<file path="config.mk">
export PLATFORM = asap7
export DESIGN_NAME = half_period_toggle_gen
export DESIGN_NICKNAME = d
export VERILOG_FILES = /design/src/rtl/half_period_pkg.sv /design/src/rtl/hp_down_counter.sv /design/src/rtl/half_period_toggle_gen.sv
export SDC_FILE = /design/constraint.sdc
export NUM_CORES = 1
export LEC_CHECK = 0
export CAP_MARGIN = 20
export CORE_AREA = 1 1 11.3 11.5
export CORNER = BC
export CTS_CLUSTER_DIAMETER = 25
export DETAILED_ROUTE_END_ITERATION = 6
export DIE_AREA = 0 0 12.3 12.5
export DONT_BUFFER_PORTS = 1
export PLACE_DENSITY = 0.85
export SLEW_MARGIN = 30
export SYNTH_ARGS = -nofsm -noshare
export SYNTH_HDL_FRONTEND = slang
export SYNTH_SLANG_ARGS = --single-unit
</file>
<file path="constraint.sdc">
# times in ps, capacitances in fF
create_clock -name clk_i -period 884 [get_ports clk_i]
set_input_delay 44.2 -clock clk_i [delete_from_list [all_inputs] [get_ports clk_i]]
set_output_delay 44.2 -clock clk_i [all_outputs]
set_load 10 [all_outputs]
</file>
<file path="src/rtl/half_period_pkg.sv">
// Shared types and helpers for the half-period toggle generator.
package half_period_pkg;

    typedef enum logic [1:0] {
        IDLE  = 2'd0,
        RUN   = 2'd1,
        DRAIN = 2'd2
    } hp_state_e;

    localparam int unsigned DEF_HALF_C = 100;

    // A half period of zero cycles is meaningless; treat it as one.
    function automatic logic [31:0] sat_half(input logic [31:0] x);
        return (x == 32'd0) ? 32'd1 : x;
    endfunction

endpackage

</file>
<file path="src/rtl/hp_down_counter.sv">
// Loadable down-counter that holds at zero and flags it.
module hp_down_counter #(
    parameter int W = 16
) (
    input  logic         clk_i,
    input  logic         rst_i,
    input  logic         load_i,
    input  logic [W-1:0] load_val_i,
    input  logic         dec_i,
    output logic         zero_o
);

    logic [W-1:0] cnt_q, cnt_d;

    always_comb begin
        cnt_d = cnt_q;
        if (load_i) begin
            cnt_d = load_val_i;
        end else if (dec_i && (cnt_q != '0)) begin
            cnt_d = cnt_q - W'(1);
        end
    end

    always_ff @(posedge clk_i or posedge rst_i) begin
        if (rst_i) begin
            cnt_q <= '0;
        end else begin
            cnt_q <= cnt_d;
        end
    end

    assign zero_o = (cnt_q == '0);

endmodule

</file>
<file path="src/rtl/half_period_toggle_gen.sv">
// Clock-counted square-wave generator with edge strobes, an edge counter and a
// one-entry config buffer so the half period can be changed glitch-free.
module half_period_toggle_gen
    import half_period_pkg::*;
#(
    parameter int CNT_W    = 16,
    parameter int DEF_HALF = DEF_HALF_C
) (
    input  logic             clk_i,
    input  logic             rst_i,
    input  logic             en_i,
    input  logic             cfg_valid_i,
    output logic             cfg_ready_o,
    input  logic [CNT_W-1:0] cfg_half_i,
    output logic             tog_o,
    output logic             tog_rise_o,
    output logic             tog_fall_o,
    output logic [31:0]      edge_cnt_o,
    output logic             busy_o,
    output logic [1:0]       state_o
);

    // Config port: a value transfers on cfg_valid_i && cfg_ready_o; cfg_ready_o
    // is low exactly while a value waits in the buffer for the next toggle edge.

    localparam logic [CNT_W-1:0] DEF_HALF_W = CNT_W'(sat_half(32'(DEF_HALF)));

    hp_state_e        state_q, state_d;
    logic             tog_q, tog_d;
    logic             rise_q, rise_d;
    logic             fall_q, fall_d;
    logic [31:0]      edge_cnt_q, edge_cnt_d;
    logic [CNT_W-1:0] act_half_q, act_half_d;
    logic [CNT_W-1:0] pend_half_q, pend_half_d;
    logic             pend_vld_q, pend_vld_d;

    logic             accept;
    logic             toggle;
    logic             cnt_load;
    logic             cnt_dec;
    logic             cnt_zero;
    logic [CNT_W-1:0] cfg_sat;
    logic [CNT_W-1:0] reload_half;
    logic [CNT_W-1:0] cnt_load_val;

    hp_down_counter #(
        .W(CNT_W)
    ) u_cnt (
        .clk_i      (clk_i),
        .rst_i      (rst_i),
        .load_i     (cnt_load),
        .load_val_i (cnt_load_val),
        .dec_i      (cnt_dec),
        .zero_o     (cnt_zero)
    );

    always_comb begin
        accept       = cfg_valid_i & ~pend_vld_q;
        cfg_sat      = CNT_W'(sat_half(32'(cfg_half_i)));
        state_d      = state_q;
        tog_d        = tog_q;
        rise_d       = 1'b0;
        fall_d       = 1'b0;
        edge_cnt_d   = edge_cnt_q;
        act_half_d   = act_half_q;
        pend_half_d  = pend_half_q;
        pend_vld_d   = pend_vld_q;
        toggle       = 1'b0;
        cnt_dec      = 1'b0;
        reload_half  = act_half_q;

        case (state_q)
            IDLE: begin
                if (en_i) begin
                    toggle  = 1'b1;
                    tog_d   = 1'b1;
                    state_d = RUN;
                end
            end
            RUN, DRAIN: begin
                if (cnt_zero) begin
                    toggle = 1'b1;
                    tog_d  = ~tog_q;
                    if (pend_vld_q) begin
                        reload_half = pend_half_q;
                        act_half_d  = pend_half_q;
                        pend_vld_d  = 1'b0;
                    end
                end else begin
                    cnt_dec = 1'b1;
                end
                // The stop decision looks at the level after this edge's toggle.
                if (state_q == DRAIN) begin
                    if (cnt_zero) begin
                        state_d = IDLE;
                    end
                end else if (!en_i) begin
                    state_d = tog_d ? DRAIN : IDLE;
                end
            end
            default: state_d = IDLE;
        endcase

        if (toggle) begin
            edge_cnt_d = edge_cnt_q + 32'd1;
            rise_d     = tog_d;
            fall_d     = ~tog_d;
        end

        if ((state_q != IDLE) && (state_d == IDLE) && pend_vld_q) begin
            act_half_d = pend_half_q;
            pend_vld_d = 1'b0;
        end

        // A value arriving while idle (or as we go idle) needs no buffering.
        if (accept) begin
            if ((state_q == IDLE) || (state_d == IDLE)) begin
                act_half_d = cfg_sat;
            end else begin
                pend_half_d = cfg_sat;
                pend_vld_d  = 1'b1;
            end
        end

        cnt_load     = toggle;
        cnt_load_val = reload_half - CNT_W'(1);
    end

    always_ff @(posedge clk_i or posedge rst_i) begin
        if (rst_i) begin
            state_q     <= IDLE;
            tog_q       <= 1'b0;
            rise_q      <= 1'b0;
            fall_q      <= 1'b0;
            edge_cnt_q  <= 32'd0;
            act_half_q  <= DEF_HALF_W;
            pend_half_q <= '0;
            pend_vld_q  <= 1'b0;
        end else begin
            state_q     <= state_d;
            tog_q       <= tog_d;
            rise_q      <= rise_d;
            fall_q      <= fall_d;
            edge_cnt_q  <= edge_cnt_d;
            act_half_q  <= act_half_d;
            pend_half_q <= pend_half_d;
            pend_vld_q  <= pend_vld_d;
        end
    end

    assign cfg_ready_o = ~pend_vld_q;
    assign tog_o       = tog_q;
    assign tog_rise_o  = rise_q;
    assign tog_fall_o  = fall_q;
    assign edge_cnt_o  = edge_cnt_q;
    assign busy_o      = (state_q != IDLE);
    assign state_o     = state_q;

endmodule

</file>
==> metrics.md, run 1 <==
| Metric | Value |
|---|---|
| Status | finished clean |
| Die area | between 150 and 200 um^2 |
| Comb power frac | 0.042 |
| Worst setup SP type | flip-flop |
| Critical path endpoint category | flip-flop |
| Die X | 12.30 um |
| Clock Sinks | 86 |
| FF-to-FF path depth | 9 |
| Psw | 58.10 uW |
| Synth area leaders | DFFASRHQNx1 47%, XNOR2x2 9.2%, AO21x1 5.1% |
| Vias | 4563 |
| Routed Antenna Nets | 0 |
| Crit share post-route | 0.4343 |
| Core ar. | 105.3 um^2 |
| GR peak layer | M2 |
| Antenna diodes | 0 |
| CP top delay family | simple AND/OR/NAND/NOR gates |
| Cells after Synth | 488 |
| Max FO, Critical Path | 11 |
| Crit path DAT | 419 ps |
| Router iterations before antenna repair | 4 |
| Post-synth top area cell | DFFASRHQNx1 |
| CTS Root Cell | BUFx2 |
| Layout Nets | 608 |
| Worst EP required | just over 900 ps |
| Seq pwr share | 0.506 |
| M3 GRT Util | 0.2019 |
| Final hold vios | 0 |
| Area grow syn2layout | 11.91% |
| #FFs+latches synth | 86 |
| Switching share of power | 0.2697 |
| CTS tree | built |
| Total GRT Usage | 0.1030 |
| Clock skew | roughly 4.4 ps |
| R2R setup slack | between 500 and 600 ps |
| Post-layout min period | 383.9 ps |
| Dpl hpwl | 909.3 um |
| GR Util M2 | 0.2442 |
| Worst r2r dst | edge_cnt_o[31] |
| Site Rows | 38 |
| Setup TNS | 0 ps |
| Worst Hold Class | in -> async |
| WL/cell | ~1.8 um |
| Worst slew margin | 0.3485 |
| Int Pwr | 157.3 uW |
| R2r startpoint | state_o[1] |
| LEAKAGE | 45.18 nW |
| Fraction of the mapped netlist area in simple logic gates | 0.2082 |
| Fmax | 2605 MHz |
| Post-synth cell types | 26 |
| Largest family of logic cells by synthesized area | simple AND/OR/NAND/NOR gates |
| YS warnings | 1 |
| Critical path type | reg -> reg |
| Commonest cells after routing, fill and taps aside | 86 x DFFASRHQNx1, 86 x TIEHIx1, 76 x INVx1 |
| First-pass GRT wire length | 2041 um |
| Sequential area share after synthesis | 0.4679 |
| Critical Path, Cell by Cell | XOR2x2 -> AND5x2 -> OAI21x1 -> OR5x1 -> OR5x1 -> OR4x1 -> OR4x1 -> OR3x1 -> XNOR2x1 |
| Die Height | 12.50 um |
| Vias in the first global route | 4168 |
| VDD IR max | between 1 and 1.5 mV |
| M4 Use GR | 0.03351 |
| Adder-Cell Fraction of Synth Area | 0 |
| Inserted Clock Buffers | 9 |
| P per Cell Area | 2763 mW/mm^2 |
| CTS Buffer Depth | 2 |
| Initial Util | 0.6619 |
| Slew of the pin with the lowest slew margin | around 210 ps |
| CTS clk-pin slew, worst paths | 31 ps |
| Clk Latency, worst-skew pair | 49 ps |
| Vias per inst | 6.821 |
| H-tree depth | 3 |
| Largest net degree at the start of global routing | 64 |
| DR DRC count | 0 |
| Grt total ovfl | 0 |
| RSZ-0062 raised after global routing | false |
| Syn_area_per_cell | 0.1428 um^2 |
| Compound-cell area share of the yosys netlist | 0.1567 |
| Final setup vio count | 0 |
| Slew Limit Fails | 0 |
| # IOs | 59 |
| Xor and xnor area share after synthesis | 0.1015 |
| Total routed wirelength | 1229 um |
| Setup Buffers After CTS | 0 |
| Initial DRC count | 83 |
| CP Buf/Inv Count | 0 |
| MaxCap Viol Count | 0 |
| Final hold slack | 4.088 ps |
| CP peak stage delay | between 60 and 70 ps |
| Clock Power Share | 0.452 |
| Mapped Area | 69.68 um^2 |
| RePlAce Congestion | 0.5799 |
| Slowest-stage cell, CP | OR5x1 |
| Port-buffer cells | 0 |
| Synth top area share | 0.4679 |
| Layout cell share with drive strength beyond 1 | 0.2715 |
## how the worst max path moves through the flow
stage                                 to  slack [ps]  cells past startpoint        from
final                     edge_cnt_o[31]         500                      9  state_o[1]
after CTS                 edge_cnt_o[31]         500                      8  state_o[1]
after detailed placement  edge_cnt_o[31]         506                      8  state_o[1]
after floorplan           edge_cnt_o[31]         555                      9  state_o[1]
after global routing      edge_cnt_o[31]         490                      9  state_o[1]
after global placement    edge_cnt_o[31]         512                      9  state_o[1]
## what timing repair did
item / in CTS / in global routing
hold buffers: 17 / 0
gates resized for setup: 0 / 0
endpoints found under the hold margin: 54 / 0
## worst register-to-register path, delay by kind of cell, from the launching register on
kind / cells / stage delay, ps
xor+xnor: 2 / 43
compound gates: 1 / 19
flops: 1 / 60
simple gates: 6 / 248
## through the flow
stage	area, um^2	total power, mW	worst slack [ps]	util	instances
global route	77.97	0.2204	489.6	0.7407	669
floorplan	73.40	0.1194	555.1	-	573
finish	77.97	0.2154	500.1	0.7407	669
detailed placement	74.55	0.1193	506.4	0.7082	634
global placement	74.55	0.1192	511.9	0.7082	634
CTS	77.62	0.2156	500.4	0.7374	667
## area by class of cell
class | count | area (um^2)
Sequential cell | 86 | 32.60
Multi-Input combinational cell | 308 | 32.50
Fill cell | 500 | 27.29
Tie cell | 86 | 3.762
Inverter | 77 | 3.383
Tap cell | 76 | 2.216
Timing Repair Buffer | 20 | 1.677
Clock buffer | 13 | 1.589
Clock inverter | 3 | 0.2479
## flip-flops by register name (all words and copies together), names as in the netlist
signal,cells
edge_cnt_o,32
act_half_q,16
pend_half_q,16
u_cnt.cnt_q,16
state_o,2
pend_vld_q,1
tog_fall_o,1
tog_o,1
tog_rise_o,1
## synthesized netlist by cell type
cell	count
DFFASRHQNx1	86
NAND2x1	38
NOR2x1	38
AOI21x1	2
BUFx2	16
AO21x1	41
AND5x2	1
XNOR2x2	40
AOI211x1	1
OA21x2	35
OR2x2	11
OR4x1	12
OAI21x1	7
OR3x1	18
OA22x2	2
INVx1	77
AND4x1	5
OR5x1	5
XNOR2x1	1
TIEHIx1	1
OA211x2	4
AND3x1	3
AND2x2	28
AO32x1	4
AO221x1	9
XOR2x2	3
## routing by layer
| metal | share of wire | wire length (um) |
|---|---|---|
| M6 | 0 | 0 |
| M7 | 0 | 0 |
| M2 | 0.36 | 441 |
| M3 | 0.49 | 598 |
| M5 | 0.032 | 39 |
| M4 | 0.12 | 149 |
## power groups by stage
stage	registers (mW)	clock network (mW)	logic, mW
3_3_place_gp	0.113	0	0.00657
6_report	0.109	0.0974	0.00900
3_5_place_dp	0.113	0	0.00663
2_1_floorplan	0.113	0	0.00599
4_1_cts	0.109	0.0978	0.00883
5_1_grt	0.109	0.102	0.00968
## kinds of logic after synthesis
family,after synthesis
buf+inv,93
flops,86
other cells,1
compound gates,105
xor+xnor,44
simple gates,159
Power figures use the tool's default switching activity.
==> run 2, diff against run 1 <==
- ABC_AREA: default -> 1
- CORE_AREA: 1 1 11.3 11.5 -> 1 1 13.5 13.7
- DIE_AREA: 0 0 12.3 12.5 -> 0 0 14.5 14.7
- PLACE_DENSITY: 0.85 -> 0.78
- clock period: 884 -> 350 ps (I/O delays scaled with it)
==> run 2 against run 1 <==
Against the previous run: the flow now finishes with violations (negative hold slack); critical path depth is 5 higher; critical path type unchanged; die area is 39% higher; highest routed layer unchanged; fmax is 17% higher; hold slack worse by 4.3 ps; synthesized cell count is 40% higher; via count is 35% higher; core utilization is 9.1 points lower; clock skew is 0.80 ps higher; largest power group is now combinational logic; global-route usage is 0.22 points lower; first-iteration DRC count is 88% higher; cell count is 37% higher; clock power grew to 2.5 times the previous value.
==> metrics.md, run 2 <==
| Metric | Value |
|---|---|
| Worst EP required | ~390 ps |
| Dpl hpwl | between 1000 and 1500 um |
| M3 Routed Length | 869 um |
| P per Cell Area | 22110 mW/mm^2 |
| Setup Buffers After CTS | 0 |
| FF-to-FF path depth | 14 |
| #FFs+latches synth | 86 |
| Ys async rst share | 1.000 |
| Site Rows | 46 |
| Post-layout min period | 328.2 ps |
| CTS Buffer Depth | 2 |
| Routed Antenna Nets | 0 |
| Die X | 14.50 um |
| Hold buffers post-CTS | 53 |
| Slowest-stage cell, CP | DFFASRHQNx1 |
| VDD IR max | 5.150 mV |
| MaxCap Viol Count | 0 |
| Worst slew margin | 0.4477 |
| Cells after Synth | 681 |
| Critical path endpoint category | flip-flop |
| LEAKAGE | around 50 nW |
| Clock Sinks | 86 |
| Vias | 6145 |
| Post-cts sizing count | 0 |
| Sequential area share after synthesis | 0.3666 |
| Final hold slack | -0.1682 ps |
| Status | finished with violations |
| Fmax | between 3000 and 4000 MHz |
| CTS clk-pin slew, worst paths | 23 ps |
| Core ar. | 154.9 um^2 |
| Critical path type | reg -> reg |
| Post-synth cell types | 30 |
| Critical Path, Cell by Cell | NAND2x1 -> NOR2x2 -> NAND2x2 -> NOR2x2 -> AOI21x1 -> BUFx6f -> NAND2x1 -> OAI21x1 -> NOR2x1 -> NAND2x1 -> NOR2x2 -> AOI21x1 -> OAI21x1 -> NAND2x1 |
| RePlAce Congestion | 0.5858 |
| RSZ-0062 raised after global routing | false |
| M4 wire length | 156 um |
| Die Height | between 10 and 15 um |
| # IOs | 59 |
| Clk Latency, worst-skew pair | 52 ps |
| Slew of the pin with the lowest slew margin | 176.7 ps |
| Commonest cells in the synthesized netlist | 116 x NAND2x1, 114 x INVx1, 86 x DFFASRHQNx1 |
| Inserted Clock Buffers | 9 |
| YS warnings | 1 |
| Post-route insts no fill | 915 |
| CP peak stage delay | 57 ps |
| Vias in the first global route | 5742 |
| R2r startpoint | u_cnt.cnt_q[0] |
| Vias per inst | around 6.7 |
| Commonest cells after routing, fill and taps aside | 116 x NAND2x1, 113 x INVx1, 86 x DFFASRHQNx1, 86 x TIEHIx1, 58 x NOR2x1 |
| Total routed wirelength | about 1700 um |
| Setup TNS | 0 ps |
| Crit path DAT | 364 ps |
| Initial Util | 0.5740 |
| Crit share post-route | 0.9377 |
| CP Buf/Inv Count | 1 |
| CTS tree | built |
| Area grow syn2layout | 13.25% |
| Largest net degree at the start of global routing | 46 |
| Syn_area_per_cell | between 0.1 and 0.15 um^2 |
| Antenna diodes | 0 |
| Slew Limit Fails | 0 |
| Grt total ovfl | 0 |
| Worst r2r dst | u_cnt.cnt_q[10] |
| Most common cell after layout, fill and taps aside | NAND2x1 |
| Final core occ | 0.6500 |
| Initial DRC count | 156 |
| Layout Nets | around 840 |
| Worst setup startpoint | u_cnt.cnt_q[0] |
| H-tree depth | 3 |
| Layout cell share with drive strength beyond 1 | 0.1932 |
| Worst Hold Class | in -> async |
| Synth area leaders | DFFASRHQNx1 37%, NAND2x1 11%, NOR2x1 5.7% |
| DR DRC count | 0 |
| WL/cell | ~1.9 um |
| Total GRT Usage | 0.1008 |
| M2 WL | 614 um |
| Mapped Area | 88.92 um^2 |
| Total placed cells including tap cells | roughly 850 |
| First-pass GRT wire length | 2770 um |
| Top Layer Used | M5 |
| Most numerous cell in the Yosys netlist | NAND2x1 |
| Router iterations before antenna repair | 4 |
| Final setup vio count | 0 |
| Final hold vios | 1 |
| Clock skew | 5.171 ps |
| Most used cell, CP | NAND2x1 |
| Max FO, Critical Path | 39 |
| Ys flop type | DFFASRHQNx1 |
| Post-synth top area cell | DFFASRHQNx1 |
| Port-buffer cells | 0 |
| Worst setup SP type | flip-flop |
| Die area | 213.2 um^2 |
| R2R setup slack | 22 ps |
| Failing checks | negative hold slack |
| Max reg flops | 32 |
| CP top delay family | simple AND/OR/NAND/NOR gates |
| CTS Root Cell | BUFx4 |
| Synth top area share | 0.3666 |
==> run 2: cell types whose count changed after synthesis, sizes merged, moves of 27 or more <==
cell	before	now
AOI21	2	42
INV	77	117
NAND2	38	121
NAND3	0	27
NOR2	38	66
OA21	35	5
OAI21	7	38
XNOR2	41	0
XOR2	3	31
==> run 2: worst max path at each step <==
stage	endpoint	slack [ps]	cells after the start
final	u_cnt.cnt_q[10]	22	14
after global routing	u_cnt.cnt_q[15]	13	12
after CTS	u_cnt.cnt_q[11]	30	13
after detailed placement	u_cnt.cnt_q[15]	35	12
after global placement	u_cnt.cnt_q[12]	38	14
after floorplan	u_cnt.cnt_q[6]	64	13
==> run 2: metal layers <==
layer  global-route usage  vias to the layer above
M1                      -                     2348
M2                 0.2231                     3406
M3                 0.2143                      343
M4                0.02699                       48
M5                0.02498                        0
M6                      0                        0
M7                      0                        -
==> run 2: power by group <==
group          switching, mW  internal, mW
logic                  0.879         0.479
registers              0.116         0.508
clock network          0.160        0.0835
==> run 2: kinds of logic after synthesis <==
logic type	count (synthesis)	share of synthesized area
other cells	1	0.0004919
simple gates	275	0.3058
buf+inv	144	0.08805
flops	86	0.3666
xor+xnor	31	0.05607
compound gates	144	0.1830
==> run 2: area by class of cell <==
class	count	area (um^2)
clock buffer	9	0.9185
clock inverter	7	1.618
fill	787	54.22
inverter	117	5.205
multi-input combinational	450	48.45
sequential	86	32.60
tap	92	2.683
tie	86	3.762
timing repair buffer	68	5.468
==> run 2: through the flow <==
step | setup WS [ps] | total power, mW | cell area (um^2)
2_1_floorplan | 63.52 | 1.815 | 92.64
3_3_place_gp | 37.77 | 1.901 | 94.30
3_5_place_dp | 35.23 | 1.918 | 94.30
4_1_cts | 29.84 | 2.220 | 100.7
5_1_grt | 13.44 | 2.305 | 100.7
6_report | 21.80 | 2.226 | 100.7
==> run 2: worst register-to-register path, stage by stage, from the launching register on <==
cell,delay [ps]
DFFASRHQNx1,57
NAND2x1,24
NOR2x2,14
NAND2x2,17
NOR2x2,16
AOI21x1,16
BUFx6f,27
NAND2x1,36
OAI21x1,17
NOR2x1,23
NAND2x1,17
NOR2x2,17
AOI21x1,14
OAI21x1,9
NAND2x1,12
==> run 3, diff against run 2 <==
- CELL_PAD_IN_SITES_DETAIL_PLACEMENT: default -> 0
- CELL_PAD_IN_SITES_GLOBAL_PLACEMENT: default -> 1
- CORE_AREA: 1 1 13.5 13.7 -> 1 1 15.1 15.3
- DIE_AREA: 0 0 14.5 14.7 -> 0 0 16.1 16.3
- PLACE_DENSITY: 0.78 -> default
- PLACE_DENSITY_LB_ADDON: default -> 0.1
==> run 3 against run 2 <==
Against the previous run: the flow now finishes without violations; power barely moved; fmax fell by 2.2%; global-route usage fell by 1.8 points; clock-buffer cell count rose by 2; clock skew fell by 1.2 ps; cell count rose by 2.0%; worst setup slack got worse by 7.4 ps; flip-flop and latch count did not move; combinational power barely moved; register-to-register slack got worse by 7 ps; sequential power barely moved; critical path type unchanged; critical endpoint is now act_half_q[1]; highest routed layer unchanged.
==> metrics.md, run 3 (synthesized netlist as in run 2, its figures left out) <==
| Metric | Value |
|---|---|
| Max reg flops | 32 |
| DR DRC count | 0 |
| Die Height | 16.30 um |
| Post-cts sizing count | 0 |
| Area grow syn2layout | 13.41% |
| RePlAce Congestion | 0.5586 |
| WL/cell | 1.877 um |
| Setup TNS | 0 ps |
| CTS Root Cell | BUFx4 |
| First-pass GRT wire length | around 2800 um |
| Post-layout min period | ~340 ps |
| Final core occ | 0.5116 |
| Layout Nets | between 800 and 900 |
| Critical Path, Cell by Cell | NAND2x1 -> NOR2x2 -> NAND2x1 -> NOR2x2 -> XOR2x2 -> AO21x2 -> NOR2x1 -> AND2x2 -> INVx4 -> AOI21x1 -> AOI22x1 -> BUFx2 |
| CTS tree | built |
| Antenna diodes | 0 |
| Final hold vios | 0 |
| Vias | 5957 |
| Initial DRC count | 57 |
| CTS Buffer Depth | 2 |
| MaxCap Viol Count | 0 |
| Critical path type | reg -> reg |
| Total routed wirelength | 1751 um |
| CP Buf/Inv Count | 2 |
| CP peak stage delay | 56 ps |
| Die area | around 260 um^2 |
| Vias per inst | 6.385 |
| Initial Util | 0.4511 |
| Post-route insts no fill | 933 |
| Worst slew margin | 0.5082 |
| Slew Limit Fails | 0 |
| Layout cell share with drive strength beyond 1 | 0.1990 |
| Fmax | 2980 MHz |
| LEAKAGE | 49.60 nW |
| Slew of the pin with the lowest slew margin | 157.4 ps |
| Total GRT Usage | 0.08316 |
| Site Rows | 52 |
| CTS clk-pin slew, worst paths | 21 ps |
| Core ar. | 197.1 um^2 |
| Worst EP required | 386 ps |
| Max FO, Critical Path | 16 |
| Most common cell after layout, fill and taps aside | NAND2x1 |
| Worst setup SP type | flip-flop |
| Port-buffer cells | 0 |
| Grt total ovfl | 0 |
| Routed Antenna Nets | 0 |
| VDD IR max | 5.240 mV |
| Die X | 16.10 um |
| Slowest-stage cell, CP | DFFASRHQNx1 |
| Clock skew | 3.934 ps |
| Crit path DAT | ~370 ps |
| Inserted Clock Buffers | 9 |
| Vias in the first global route | around 5600 |
| Clock Sinks | 86 |
| P per Cell Area | 22080 mW/mm^2 |
| Final setup vio count | 0 |
| H-tree depth | 3 |
| # IOs | 59 |
| Dpl hpwl | 1357 um |
| Total placed cells including tap cells | 861 |
| Worst Hold Class | in -> reg |
| Status | finished clean |
| Commonest cells after routing, fill and taps aside | 116 x NAND2x1, 113 x INVx1, 86 x DFFASRHQNx1, 86 x TIEHIx1, 58 x NOR2x1 |
| Final hold slack | between 2 and 3 ps |
| Clk Latency, worst-skew pair | approximately 50 ps |
| Largest net degree at the start of global routing | 45 |
| RSZ-0062 raised after global routing | false |
| CP top delay family | simple AND/OR/NAND/NOR gates |
| Crit share post-route | 0.9589 |
| Router iterations before antenna repair | 4 |
| Critical path endpoint category | flip-flop |
## run 3: cell types whose count changed in the layout (fill, tap and decap cells not counted)
cell	before	now
BUFx2	53	57
BUFx12	0	1
INVx4	1	2
INVx5	3	2
INVx3	0	1
BUFx3	10	14
CKINVDCx8	2	0
CKINVDCx6p67	1	0
BUFx6f	5	4
## run 3: layout make-up
type                    instances  area (um^2)
clock inverters                 5       0.6853
tie cells                      86        3.762
multi-input cells             450        48.45
repair buffers                 74        5.890
well taps                     104        3.033
inverters                     117        5.205
fillers                      1100        96.27
clock buffers                  11        1.225
flip-flops and latches         86        32.60
## run 3: worst paths after layout
kind,start,endpoint,slack (ps),cells after the start
min in group asynchronous,rst_i,tog_o,7,3
worst min register to register,u_cnt.cnt_q[3],u_cnt.cnt_q[3],42,1
worst max register to register,u_cnt.cnt_q[0],act_half_q[1],14,12
worst max-delay path,u_cnt.cnt_q[0],act_half_q[1],14,12
worst min-delay path,cfg_half_i[5],act_half_q[0],3,4
max in group asynchronous,rst_i,edge_cnt_o[24],255,4
## run 3: timing repair
item	4_1_cts	5_1_grt
hold buffers	54	2
setup buffers	0	0
endpoints found under the hold margin	75	1
setup endpoints to repair	0	0
## run 3: where the power goes
group / internal [mW] / switching (mW)
logic: 0.483 / 0.878
clock network: 0.0953 / 0.144
registers: 0.508 / 0.119
total: 1.09 / 1.14
## run 3: tightest hold or removal path: stages
cell and delay, ps:
OR4x1 9, OR5x1 14, OA21x2 18, AOI22x1 7
## run 3: routing by layer
metal,routed length (um),share of wire,track usage,vias up
M7,0,0,0,-
M1,-,-,-,2359
M3,791,0.45,0.1560,217
M4,101,0.058,0.01956,57
M2,798,0.46,0.2121,3324
M5,60,0.034,0.01987,0
M6,0,0,0,0
## run 3: stage by stage
| step | worst slack [ps] | instance area [um^2] | power [mW] |
|---|---|---|---|
| after floorplan | 63.52 | 92.64 | 1.815 |
| after global placement | 32.37 | 94.86 | 1.928 |
| after detailed placement | 33.89 | 94.86 | 1.932 |
| after CTS | 16.32 | 100.7 | 2.232 |
| after global routing | 0.8729 | 100.9 | 2.313 |
| final | 14.38 | 100.9 | 2.226 |
